<file path="src/rtl/jzjcoref_io_pkg.sv">
// rtl/jzjcoref_io_pkg.sv - shared constants and types for the MMIO input conditioning path
package jzjcoref_io_pkg;

   localparam int STATUS_LEVEL_LSB  = 0;
   localparam int STATUS_STICKY_LSB = 8;
   localparam int MAX_MMIO_INPUTS   = 8;

   typedef enum logic {
      DB_STABLE,
      DB_CHANGING
   } debounceState_t;

endpackage

</file>
<file path="src/rtl/debounce_channel.sv">
// rtl/debounce_channel.sv - one-bit synchronizer, stability-counter debounce and edge pulses
module debounce_channel
   import jzjcoref_io_pkg::*;
#(
   parameter int DEBOUNCE_CYCLES = 500000
) (
   input  logic clock,
   input  logic reset,
   input  logic rawIn,
   output logic debounced,
   output logic pressPulse,
   output logic releasePulse,
   output logic pressEvent
);

   localparam int CW = $clog2(DEBOUNCE_CYCLES + 1);
   localparam logic [CW-1:0] LAST_COUNT = CW'(DEBOUNCE_CYCLES - 1);

   logic           s1, s2;
   debounceState_t state, stateNext;
   logic [CW-1:0]  count, countNext;
   logic           accept;
   logic           releaseEvent;

   always_ff @(posedge clock or posedge reset) begin
      if (reset) begin
         s1           <= 1'b0;
         s2           <= 1'b0;
         state        <= DB_STABLE;
         count        <= '0;
         debounced    <= 1'b0;
         pressPulse   <= 1'b0;
         releasePulse <= 1'b0;
      end else begin
         s1           <= rawIn;
         s2           <= s1;
         state        <= stateNext;
         count        <= countNext;
         debounced    <= accept ? s2 : debounced;
         pressPulse   <= pressEvent;
         releasePulse <= releaseEvent;
      end
   end

   // Any sample matching the accepted level throws away the count so far.
   always_comb begin
      stateNext = state;
      countNext = count;
      accept    = 1'b0;
      case (state)
         DB_STABLE: begin
            countNext = '0;
            if (s2 != debounced) begin
               if (DEBOUNCE_CYCLES == 1) begin
                  accept = 1'b1;
               end else begin
                  stateNext = DB_CHANGING;
                  countNext = CW'(1);
               end
            end
         end
         DB_CHANGING: begin
            if (s2 == debounced) begin
               stateNext = DB_STABLE;
               countNext = '0;
            end else if (count == LAST_COUNT) begin
               accept    = 1'b1;
               stateNext = DB_STABLE;
               countNext = '0;
            end else begin
               countNext = count + CW'(1);
            end
         end
         default: begin
            stateNext = DB_STABLE;
            countNext = '0;
         end
      endcase
      pressEvent   = accept & s2;
      releaseEvent = accept & ~s2;
   end

endmodule

</file>
<file path="src/rtl/mmio_input_debouncer.sv">
// rtl/mmio_input_debouncer.sv - debounced button levels, pulses and sticky press flags for MMIO
module mmio_input_debouncer
   import jzjcoref_io_pkg::*;
#(
   parameter int NUM_INPUTS      = 4,
   parameter int DEBOUNCE_CYCLES = 500000
) (
   input  logic                  clock,
   input  logic                  reset,
   input  logic [NUM_INPUTS-1:0] rawIn,
   input  logic                  clearStrobe,
   input  logic [NUM_INPUTS-1:0] clearMask,
   output logic [NUM_INPUTS-1:0] debounced,
   output logic [NUM_INPUTS-1:0] pressPulse,
   output logic [NUM_INPUTS-1:0] releasePulse,
   output logic [NUM_INPUTS-1:0] sticky,
   output logic [31:0]           statusWord
);

   logic [NUM_INPUTS-1:0] pressEvent;
   logic [NUM_INPUTS-1:0] clearBits;

   for (genvar i = 0; i < NUM_INPUTS; i++) begin : g_channel
      debounce_channel #(
         .DEBOUNCE_CYCLES(DEBOUNCE_CYCLES)
      ) u_channel (
         .clock        (clock),
         .reset        (reset),
         .rawIn        (rawIn[i]),
         .debounced    (debounced[i]),
         .pressPulse   (pressPulse[i]),
         .releasePulse (releasePulse[i]),
         .pressEvent   (pressEvent[i])
      );
   end

   assign clearBits = {NUM_INPUTS{clearStrobe}} & clearMask;

   // A press landing on the same edge as its clear must survive.
   always_ff @(posedge clock or posedge reset) begin
      if (reset) begin
         sticky <= '0;
      end else begin
         sticky <= (sticky & ~clearBits) | pressEvent;
      end
   end

   always_comb begin
      statusWord = '0;
      statusWord[STATUS_LEVEL_LSB +: NUM_INPUTS]  = debounced;
      statusWord[STATUS_STICKY_LSB +: NUM_INPUTS] = sticky;
   end

endmodule

</file>
<file path="config.mk">
export PLATFORM = asap7
export DESIGN_NAME = mmio_input_debouncer
export DESIGN_NICKNAME = d
export VERILOG_FILES = /design/src/rtl/jzjcoref_io_pkg.sv /design/src/rtl/debounce_channel.sv /design/src/rtl/mmio_input_debouncer.sv
export SDC_FILE = /design/constraint.sdc
export NUM_CORES = 1
export LEC_CHECK = 0
export ABC_AREA = 1
export BUFFER_PORTS_ARGS = -buffer_cell BUFx2_ASAP7_75t_R
export CORE_MARGIN = 1.5
export CORE_UTILIZATION = 40
export CORNER = TC
export CTS_CLUSTER_DIAMETER = 8
export CTS_CLUSTER_SIZE = 16
export DETAILED_ROUTE_END_ITERATION = 10
export GPL_ROUTABILITY_DRIVEN = 1
export MAX_ROUTING_LAYER = M5
export PLACE_DENSITY_LB_ADDON = 0.25
export REMOVE_ABC_BUFFERS = 1
export SKIP_CTS_REPAIR_TIMING = 1
export SLEW_MARGIN = 20
export SYNTH_ARGS = -nofsm -noshare
export SYNTH_HDL_FRONTEND = slang
export SYNTH_SLANG_ARGS = --single-unit
</file>
<file path="constraint.sdc">
# times in ps, capacitances in fF
create_clock -name clock -period 730 [get_ports clock]
set_clock_uncertainty 5 [all_clocks]
set_input_delay 109.5 -clock clock [delete_from_list [all_inputs] [get_ports clock]]
set_output_delay 109.5 -clock clock [all_outputs]
set_load 3 [all_outputs]
</file>
======== Word level (Yosys, flattened, before mapping) ========
Index checks and enable logic that the tools add are counted.
storage, ports and cells
  register bits after elaboration ......... 104
  word-level logic and storage cells ...... 109
cells by class
  $add $sub $neg .......................... 4
  eq/ne operators ......................... 12
  mux-type cells .......................... 44
  bitwise operators ....................... 20
operators with widths
  operator               number
  $mux 19                8
  $pmux 19 s2            4
  $add 19x1->19 const B  4
  $eq 19x19->1 const B   4
  $mux 1                 28
  $and 1x1->1            8
  $and 4x4->4            2
  $not 1->1              8
  $pmux 1 s2             4
  $eq 1x1->1             4
  $ne 1x1->1             4
  $not 4->4              1
  $or 4x4->4             1

======== Longest topological paths before layout ========
Gate-level depths: netlist (run 1).
  depth in word-level cells ............... 6
  depth in mapped cells ................... 9

======== Cells and area by module ========
From an unflattened synthesis (run 1), not the netlist that was laid out.
unflattened totals
  cell total of the unflattened synthesis .. 683
  area total of the unflattened synthesis .. 96.826 µm²
modules (own cells, without submodules)
  module                instances  cells each  area an instance (µm²)
  debounce_channel      4          157         22.920
  mmio_input_debouncer  1          55          5.147

======== Worst setup path after synthesis (run 1) ========
OpenSTA, ideal clock, no wires.
  kind .................................... register -> register
  start ................................... reg g_channel[0].u_channel.count[0]
  end ..................................... reg g_channel[0].u_channel.count[16]
  library setup time ...................... 23.9 ps
  arrival time ............................ 240.9 ps
  data required time ...................... 701.1 ps
  path slack .............................. 460.2 ps
  cell stages (with the launch flop) ...... 8
  buffers on the path ..................... 1
  clock period less this slack ............ 269.8 ps
  cells stage by stage .................... DFFASRHQNx1 > NOR2x2 > NAND2x2 > INVx3 > NAND3x1 > OAI21x1 > BUFx6f > AOI21x1
between the ends
  cells in the longest elaborated chain, start to end .. 4
  elaborated cells on any way between the ends .. 5
RTL lines
  element                                         line                                            text
  start, declared                                 debounce_channel.sv:21                          logic [CW-1:0] count, countNext;
  start signal, assigned                          debounce_channel.sv:38                          count <= countNext;
  $add 19x1->19 or $eq 19x19->1 (tied branches)   debounce_channel.sv:71, debounce_channel.sv:66
  $mux 19 *                                       debounce_channel.sv:66                          end else if (count == LAST_COUNT) begin
  $mux 19 *                                       debounce_channel.sv:63                          if (s2 == debounced) begin
  $pmux 19 s2 *                                   debounce_channel.sv:50                          case (state)
  named net g_channel[0].u_channel.countNext[16]  debounce_channel.sv:21
Mark *: on every way through the listed nets, which the timed path passes. The rest lies on a longest branch.
A chain may end at the register's enable or synchronous reset.

======== Worst setup path after layout (run 1) ========
  start ................................... reg g_channel[3].u_channel.count[0]
  end ..................................... reg g_channel[3].u_channel.count[3]
between the ends
  cells in the longest elaborated chain, start to end .. 4
  elaborated cells on any way between the ends .. 5
RTL lines
  element                                        line
  start, declared                                debounce_channel.sv:21
  start signal, assigned                         debounce_channel.sv:38
  $add 19x1->19 or $eq 19x19->1 (tied branches)  debounce_channel.sv:71, debounce_channel.sv:66
  $mux 19 *                                      debounce_channel.sv:66
  $mux 19 *                                      debounce_channel.sv:63
  $pmux 19 s2 *                                  debounce_channel.sv:50
  named net g_channel[3].u_channel.countNext[3]  debounce_channel.sv:21
Marks and branches as above.

==> results of run 1 <==
==> metrics by stage <==
stage                     instances  power, mW  worst slack (ps)  area [µm²]  utilization [%]
after global routing            906      0.220               387        99.8             44.8
after global placement          890      0.124               407        98.2             44.0
final                           906      0.211               404        99.8             44.8
after detailed placement        890      0.124               405        98.2             44.0
after CTS                       906      0.214               401        99.8             44.8
after floorplan                 745      0.121               339        92.4                -
==> critical path, stage by stage (launching register included) <==
cell and delay [ps]:
DFFASRHQNx1 74, NOR2x2 30, NAND2x1 30, INVx2 15, NAND3x1 22, OAI21x1 66
INVx2 37, OA21x2 28
==> synthesized netlist by cell type (11+ instances only) <==
cell type / n / area [µm²]
AND2x2: 37 / 3.24
NOR2x1: 108 / 9.45
NAND2x1: 81 / 7.09
OAI21x1: 11 / 1.28
INVx1: 102 / 4.46
OA21x2: 15 / 1.53
NOR3x1: 21 / 3.37
NAND3x1: 26 / 4.17
DFFASRHQNx1: 104 / 39.4
XOR2x2: 23 / 3.69
AND3x1: 29 / 2.54
AOI21x1: 17 / 1.98
BUFx2: 45 / 3.28
==> final cells by class <==
| cell class | instances | area [µm²] | share of cell area [%] |
|---|---|---|---|
| repair buffers | 35 | 2.57 | 2.57 |
| clock buffers | 12 | 1.27 | 1.27 |
| well taps | 110 | 3.21 | 3.21 |
| flip-flops and latches | 104 | 39.4 | 39.5 |
| inverters | 112 | 5.10 | 5.11 |
| multi-input cells | 401 | 42.3 | 42.4 |
| clock inverters | 4 | 0.335 | 0.336 |
| tie cells | 128 | 5.60 | 5.61 |
==> layer usage <==
metal | global-route usage (%) | vias up | part of all wire, %
M2 | 12.2 | 2851 | 43
M4 | 1.75 | 41 | 4.4
M3 | 10.8 | 140 | 50
M5 | 1.45 | 0 | 3.0
M6 | - | 0 | 0
M1 | - | 2106 | -
M7 | - | - | 0
==> path summary, 6_finish.rpt <==
| path | endpoint | cells past startpoint | slack, ps | startpoint |
|---|---|---|---|---|
| max | g_channel[3].u_channel.count[3]$_DFF_PP0_ | 7 | 404 | g_channel[3].u_channel.count[0]$_DFF_PP0_ |
| min | g_channel[1].u_channel.s1$_DFF_PP0_ | 1 | 32 | rawIn[1] |
| max reg2reg | g_channel[3].u_channel.count[3]$_DFF_PP0_ | 7 | 404 | g_channel[3].u_channel.count[0]$_DFF_PP0_ |
| min reg2reg | g_channel[3].u_channel.s2$_DFF_PP0_ | 1 | 38 | g_channel[3].u_channel.s1$_DFF_PP0_ |
| max in group asynchronous | g_channel[2].u_channel.count[4]$_DFF_PP0_ | 3 | 508 | reset |
| min in group asynchronous | sticky[0]$_DFF_PP0_ | 2 | 74 | reset |
==> layout by cell type (no fill, tap or decap) <==
| cell | instances |
|---|---|
| BUFx4 | 9 |
| NAND2x2 | 3 |
| AND4x1 | 4 |
| INVx2 | 8 |
| BUFx3 | 1 |
| AND3x1 | 29 |
| OR3x1 | 3 |
| OR4x1 | 1 |
| XOR2x2 | 23 |
| OA21x2 | 15 |
| AO21x1 | 8 |
| INVx4 | 3 |
| OR2x2 | 2 |
| OAI22x1 | 1 |
| INVx3 | 4 |
| XNOR2x2 | 4 |
| TIELOx1 | 24 |
| NAND2x1 | 81 |
| AND2x2 | 37 |
| OAI21x1 | 11 |
| BUFx2 | 36 |
| NOR2x2 | 5 |
| AOI21x1 | 17 |
| NAND3x1 | 26 |
| NOR3x1 | 21 |
| BUFx10 | 1 |
| TIEHIx1 | 104 |
| AOI211x1 | 1 |
| NOR2x1 | 108 |
| INVx1 | 101 |
| OR2x6 | 1 |
| DFFASRHQNx1 | 104 |
==> flip-flops by register name (all words and copies together), names as in the netlist <==
| signal | cells |
|---|---|
| g_channel.u_channel.pressPulse | 4 |
| g_channel.u_channel.releasePulse | 4 |
| sticky | 4 |
| g_channel.u_channel.state | 4 |
| g_channel.u_channel.s1 | 4 |
| g_channel.u_channel.count | 76 |
| g_channel.u_channel.debounced | 4 |
| g_channel.u_channel.s2 | 4 |
==> kinds of logic after synthesis <==
| logic type | synth area share, % |
|---|---|
| other | 0.0964 |
| xor gates and xnor gates | 4.77 |
| AOI/OAI and AO/OA | 6.41 |
| buffers and inverters | 9.88 |
| DFF | 43.4 |
| and+or+nand+nor | 35.4 |
==> power by group through the flow <==
stage          registers [mW]  clock network, mW  logic (mW)
5_1_grt                 0.100             0.0981      0.0219
6_report                0.100             0.0903      0.0203
2_1_floorplan           0.103                  0      0.0172
3_5_place_dp            0.104                  0      0.0202
4_1_cts                 0.100             0.0935      0.0202
3_3_place_gp            0.104                  0      0.0201
==> impl_metrics.yaml, run 1 <==
synth:
  synth-seq-cells: 104
  synth-warning-count: 1
  synthFlopType: "DFFASRHQNx1"
  seq_area_frac_synth_pct: 43.4
  avgSynthCellArea_um2: 0.136
  ys_types: 30
  syn_inst: 669
  syn-cell-area_um2: 90.8
  synth-async-reset-ratio_pct: 100
clocking:
  clk-insertion-delay-late_ps: 67
  numCtsBuffers: 9
  cts_tree: "built"
  root_buffer: "BUFx4"
  h-tree-depth: 3
  clockBufferDepth: 2
  path_clk_slew_ps: 31
  cts.sinks: 104
timing:
  finalHoldViolCount: 0
  finalCritPeriodShare_pct: 44.6
  slew_headroom_pct: 36.5
  max_freq_mhz: 3070
  tns_ps: 0
  rsz0062_at_grt: "false"
  hold_ws_ps: 31.8
  fin_crit_ps: 326
  tightestPinTransition_ps: 203
  setup_violations: 0
  finalMaxSlewViolations: 0
drt:
  wl_m2_um: 588
  firstDrtPassIters: 3
  drt_iter0_drc: 114
  m3_length_um: 688
  wl_per_cell_um: 1.52
  routed_wl_mm: 1.38
  ant_nets: 0
  drc: 0
  via_per_inst: 5.67
  vias: 5138
  wl_m4_um: 60
setup_path:
  crit_required_ps: 776
  critPathCaptureType: "flip-flop"
  startpoint_type: "flip-flop"
  crit_arrival_ps: 372
  critPathMaxFanout: 15
  crit_type: "flip-flop to flip-flop"
power:
  power_density_nw_per_um2: 2110
  p_leak_nw: 63.6
  internal_power_uw: 136
  seq_power_share_pct: 47.5
  p_sw_share_pct: 35.5
  ir_drop_v: 0.000976
  clkPwrFrac_pct: 42.8
  comb_power_share_pct: 9.6
  p_sw_uw: 74.9
place:
  gp_congestion: 0.597
  dp_hpwl_mm: 1.04
  io_buffers: 34
final_layout:
  diodes: 0
  area_growth_pct: 9.94
  drive_gt1_share_pct: 19.1
  fin_nets: 802
  fill_cells: 1218
worst_hold_path:
  min_path_type: "primary input to flip-flop"
floorplan:
  die_h_um: 18.1
  dieArea_um2: 326
  coreArea_um2: 223
  die_width_um: 18.1
  num_rows: 55
  io_pins: 59
  start_util_pct: 40.7
job:
  drv_cap: 0
run_status:
  status: "complete, no violations"
grt:
  grt_pass1_wl_mm: 2.32
  gr-total-overflow: 0
  grt_usage_pct: 7.01
  grt_start_max_net_pins: 63
  grt_pass1_vias: 4984
Power figures use the tool's default switching activity.
==> run 2, diff against run 1 <==
--- a/config.mk
+++ b/config.mk
@@ -5,7 +5,7 @@
 export SDC_FILE = /design/constraint.sdc
 export NUM_CORES = 1
 export LEC_CHECK = 0
-export ABC_AREA = 1
+export ABC_AREA = 0
 export BUFFER_PORTS_ARGS = -buffer_cell BUFx2_ASAP7_75t_R
 export CORE_MARGIN = 1.5
 export CORE_UTILIZATION = 40
==> constraint.sdc (replaced) <==
# times in ps, capacitances in fF
create_clock -name clock -period 340 [get_ports clock]
set_clock_uncertainty 5 [all_clocks]
set_input_delay 51 -clock clock [delete_from_list [all_inputs] [get_ports clock]]
set_output_delay 51 -clock clock [all_outputs]
set_load 3 [all_outputs]
==> run 2 against run 1 <==
Net effect:
- die area down 9.8%
- sequential power grew 110%
- core utilization up 1.7 points
- critical path type unchanged
- first-iteration DRC count shrank 46%
- wire length barely moved
- non-clock buffer count up 20
- cell area fell by 9.6%
- combinational power increased by 110%
- the flow now finishes with violations (hold timing)
- area after synthesis down 12%
- global-route usage up 0.39 points
- largest power group unchanged
==> impl_metrics.yaml, run 2 <==
run_status:
  status: "complete, but fails checks"
  violations: "hold timing"
floorplan:
  die_width_um: 17.2
  dieArea_um2: 294
  num_rows: 51
  die_h_um: 17.2
  start_util_pct: 41.3
  io_pins: 59
  coreArea_um2: 194
timing:
  hold_ws_ps: -1.96
  setup_violations: 0
  fin_crit_ps: 317
  rsz0062_at_grt: "false"
  finalCritPeriodShare_pct: 93.2
  slew_headroom_pct: 49.2
  tns_ps: 0
  finalMaxSlewViolations: 0
  tightestPinTransition_ps: 162
  max_freq_mhz: 3160
  setup_slack_ps: 23.2
  finalHoldViolCount: 2
drt:
  ant_nets: 0
  m3_length_um: 677
  wl_m4_um: 76
  vias: 5107
  wl_m2_um: 581
  routed_wl_mm: 1.38
  drc: 0
  routed.top_layer: "M5"
  via_per_inst: 6.52
  wl_per_cell_um: 1.76
  drt_iter0_drc: 62
  firstDrtPassIters: 4
final_layout:
  drive_gt1_share_pct: 24.5
  fin_nets: 687
  layout_common_cells: "104 x DFFASRHQNx1, 104 x TIEHIx1, 66 x INVx1"
  area_growth_pct: 12.6
  diodes: 0
  largest_register_ffs: 76
  regMostFlops: "g_channel.u_channel.count"
place:
  gp_congestion: 0.607
  dp_hpwl_mm: 1.00
  io_buffers: 34
  pre_cts_ws_ps: 27.8
synth:
  ys_top_cells_by_area: "DFFASRHQNx1 49%, AND3x1 5.0%, BUFx2 4.7%"
  synthTopCellsByCount: "104 x DFFASRHQNx1, 67 x INVx1, 52 x BUFx2, 46 x AND3x1, 31 x OR4x1"
  synth-async-reset-ratio_pct: 100
  avgSynthCellArea_um2: 0.149
  syn-cell-area_um2: 80.2
  ys_types: 31
  synth-warning-count: 1
  syn_inst: 539
  yosysMostFrequentCell: "DFFASRHQNx1"
  synthFlopType: "DFFASRHQNx1"
  yosys.area.top_type: "DFFASRHQNx1"
  seq_area_frac_synth_pct: 49.2
  synth-seq-cells: 104
  synth_top_area_share_pct: 49.2
clocking:
  cts.sinks: 104
  clk-insertion-delay-late_ps: 68
  numCtsBuffers: 9
  root_buffer: "BUFx4"
  h-tree-depth: 3
  cts_tree: "built"
  path_clk_slew_ps: 29
  clockBufferDepth: 2
power:
  ir_drop_v: 0.00190
  comb_power_share_pct: 9.5
  p_leak_nw: 58.5
  internal_power_uw: 294
  power_density_nw_per_um2: 4960
  p_sw_share_pct: 34.3
  p_sw_uw: 153
  seq_power_share_pct: 48.1
  clkPwrFrac_pct: 42.5
grt:
  grt_pass1_vias: 4670
  grt_start_max_net_pins: 47
  gr-total-overflow: 0
  grt_pass1_wl_mm: 2.26
  grt_usage_pct: 7.40
setup_path:
  crit_required_ps: 398
  critPathCaptureType: "flip-flop"
  crit_arrival_ps: 375
  worstReg2RegStart: "g_channel[3].u_channel.count[1]$_DFF_PP0_"
  critPathMaxFanout: 18
  crit_type: "flip-flop to flip-flop"
  startpoint_type: "flip-flop"
  startpoint: "g_channel[3].u_channel.count[1]$_DFF_PP0_"
worst_hold_path:
  min_path_type: "primary input to async pin"
job:
  drv_cap: 0
## run 2: power groups by stage
stage                     combinational (mW)  sequential (mW)  clock [mW]
after global placement                0.0392            0.223           0
after CTS                             0.0395            0.215       0.197
after detailed placement              0.0394            0.223           0
after floorplan                       0.0316            0.223           0
final                                 0.0423            0.215       0.190
after global routing                  0.0455            0.216       0.206
## run 2: layout make-up
type / instances / area (µm²)
clock buffers: 12 / 1.27
clock inverters: 4 / 0.335
fillers: 988 / 104
inverters: 67 / 2.96
multi-input cells: 311 / 33.4
flip-flops and latches: 104 / 39.4
well taps: 102 / 2.97
tie cells: 128 / 5.60
repair buffers: 55 / 4.26
## run 2: logic make-up (layout without fill, tap and decap cells)
family / count (synthesis) / count (layout) / share of synthesized area, %
AND/OR/NAND/NOR: 224 / 224 / 26.6
buffers and inverters: 122 / 138 / 9.00
flip-flops: 104 / 104 / 49.2
AO/OA/AOI/OAI: 65 / 65 / 10.7
XOR/XNOR: 22 / 22 / 4.40
other: 2 / 128 / 0.109
## run 2: critical path: stages (launching register included)
cell and delay, ps:
DFFASRHQNx1 77, OR5x1 57, OR5x1 60, OA211x2 60, OA211x2 53
## run 2: stage by stage
step / cells / power [mW] / area, µm² / util, %
after global routing: 783 / 0.467 / 90.3 / 46.5
after CTS: 771 / 0.451 / 89.4 / 46.1
after detailed placement: 755 / 0.262 / 87.8 / 45.2
after floorplan: 610 / 0.254 / 81.4 / -
final: 783 / 0.448 / 90.3 / 46.5
after global placement: 755 / 0.262 / 87.8 / 45.2
## run 2: worst paths after layout
check                      slack [ps]                                         end  cells after the start
max                                23  g_channel[3].u_channel.count[17]$_DFF_PP0_                      4
min                                -2         g_channel[2].u_channel.s1$_DFF_PP0_                      2
max reg2reg                        23  g_channel[3].u_channel.count[17]$_DFF_PP0_                      4
min reg2reg                        39         g_channel[0].u_channel.s2$_DFF_PP0_                      1
max in group asynchronous         212         g_channel[3].u_channel.s1$_DFF_PP0_                      3
min in group clock                  9         g_channel[0].u_channel.s1$_DFF_PP0_                      3
## run 2: per-layer routing
metal,vias to the layer above,global-route usage (%)
M4,47,1.57
M3,229,11.0
M5,0,1.68
M2,2897,13.6
M7,-,-
M1,1934,-
M6,0,-
==> run 3, diff against run 2 <==
--- a/config.mk
+++ b/config.mk
@@ -8,8 +8,9 @@
 export ABC_AREA = 0
 export BUFFER_PORTS_ARGS = -buffer_cell BUFx2_ASAP7_75t_R
 export CORE_MARGIN = 1.5
-export CORE_UTILIZATION = 40
+export CORE_UTILIZATION = 61
 export CORNER = TC
+export CTS_BUF_LIST = BUFx4_ASAP7_75t_R
 export CTS_CLUSTER_DIAMETER = 8
 export CTS_CLUSTER_SIZE = 16
 export DETAILED_ROUTE_END_ITERATION = 10
==> run 3 against run 2 <==
Net effect:
- the run now ends clean
- cell count down 2.4%
- hold slack better by 4.4 ps
- sequential share of layout area is 0.41 points higher
- largest cell class unchanged
- critical path type unchanged
- power is 3.0% lower
- global-route usage grew 2.6 points
- count of clock-buffer cells in the layout fell by 1
==> impl_metrics.yaml, run 3 (same netlist as run 2, synthesis figures left out) <==
setup_path:
  crit_required_ps: 399
  max_stage_delay_ps: 77
  worstReg2RegStart: "g_channel[3].u_channel.count[1]$_DFF_PP0_"
  crit_arrival_ps: 373
  critPathMaxFanout: 18
  path_cells: "OR5x1, OR5x1, OA211x2, OA211x2"
  startpoint: "g_channel[3].u_channel.count[1]$_DFF_PP0_"
  r2r_cells: 4
  slowest_stage: "DFFASRHQNx1"
  startpoint_type: "flip-flop"
  crit_type: "flip-flop to flip-flop"
  critPathCaptureType: "flip-flop"
clocking:
  root_buffer: "BUFx4"
  clk-insertion-delay-late_ps: 67
  numCtsBuffers: 9
  clockBufferDepth: 2
  cts_tree: "built"
  path_clk_slew_ps: 30
  h-tree-depth: 3
  cts.sinks: 104
drt:
  firstDrtPassIters: 3
  routed_wl_mm: 1.29
  via_per_inst: 6.66
  ant_nets: 0
  drc: 0
  wl_per_cell_um: 1.69
  drt_iter0_drc: 82
  vias: 5092
floorplan:
  die_h_um: 14.5
  num_rows: 42
  die_width_um: 14.5
  coreArea_um2: 130
  io_pins: 59
  dieArea_um2: 209
  start_util_pct: 61.7
timing:
  tightestPinTransition_ps: 154
  tns_ps: 0
  finalHoldViolCount: 0
  fin_crit_ps: 314
  max_freq_mhz: 3190
  slew_headroom_pct: 51.8
  finalCritPeriodShare_pct: 92.3
  rsz0062_at_grt: "false"
  finalMaxSlewViolations: 0
  setup_violations: 0
final_layout:
  fill_cells: 633
  layout_common_cells: "104 x DFFASRHQNx1, 104 x TIEHIx1, 66 x INVx1"
  area_growth_pct: 11.5
  largest_register_ffs: 76
  regMostFlops: "g_channel.u_channel.count"
  drive_gt1_share_pct: 24.4
  multiInputGateArea_um2: 33.4
  regArea_um2: 39.4
  fin_nets: 686
  diodes: 0
power:
  ir_drop_v: 0.00222
  power_density_nw_per_um2: 4860
  total_power_uw: 435
  p_leak_nw: 58.0
worst_hold_path:
  min_path_type: "primary input to async pin"
job:
  drv_cap: 0
place:
  dp_hpwl_um: 959
  gp_congestion: 0.542
  io_buffers: 34
grt:
  gr-total-overflow: 0
  grt_start_max_net_pins: 49
  grt_pass1_vias: 4815
  grt_usage_pct: 9.96
  grt_pass1_wl_mm: 2.16
run_status:
  status: "complete, no violations"
==> run 3: critical path, delay by kind of cell (launching register included) <==
| family | cells | cell delay [ps] |
|---|---|---|
| compound gates | 2 | 113 |
| flops | 1 | 77 |
| simple gates | 2 | 116 |
==> run 3: path summary, 6_finish.rpt <==
kind,endpoint,slack (ps)
hold / removal,g_channel[2].u_channel.count[6]$_DFF_PP0_,2
hold reg to reg,g_channel[2].u_channel.s2$_DFF_PP0_,38
min in group clock,sticky[1]$_DFF_PP0_,6
setup / recovery,g_channel[3].u_channel.count[18]$_DFF_PP0_,26
max in group asynchronous,g_channel[0].u_channel.count[5]$_DFF_PP0_,220
setup reg to reg,g_channel[3].u_channel.count[18]$_DFF_PP0_,26
==> run 3: layer usage <==
metal	global-route usage [%]	vias up	wire [µm]
M1	-	1932	-
M2	16.8	2860	487
M3	16.0	265	665
M4	2.52	35	105
M5	2.03	0	33
M6	-	0	0
M7	-	-	0
==> run 3: cell type report <==
class	count	share of cell area, %
clock buffer	11	1.26
clock inverter	5	0.342
inverter	67	3.31
multi-input combinational	311	37.4
sequential	104	44.1
tap	84	2.74
tie	128	6.26
timing repair buffer	54	4.61
==> run 3: metrics by stage <==
| step | cells | hold WS, ps | setup WS [ps] | instance area, µm² | util (%) |
|---|---|---|---|---|---|
| finish | 764 | 2.40 | 26.2 | 89.4 | 68.9 |
| global route | 764 | 1.87 | 18.3 | 89.4 | 68.9 |
| CTS | 753 | -26.1 | 26.9 | 88.6 | 68.3 |
| detailed placement | 737 | 42.4 | 29.4 | 87.2 | 67.2 |
| global placement | 737 | 42.1 | 33.7 | 87.2 | 67.2 |
| floorplan | 610 | 35.6 | 7.35 | 81.4 | - |
==> run 3: power breakdown <==
group	switching, mW	internal (mW)
clock	0.114	0.0625
combinational	0.0305	0.0116
sequential	0.00414	0.211
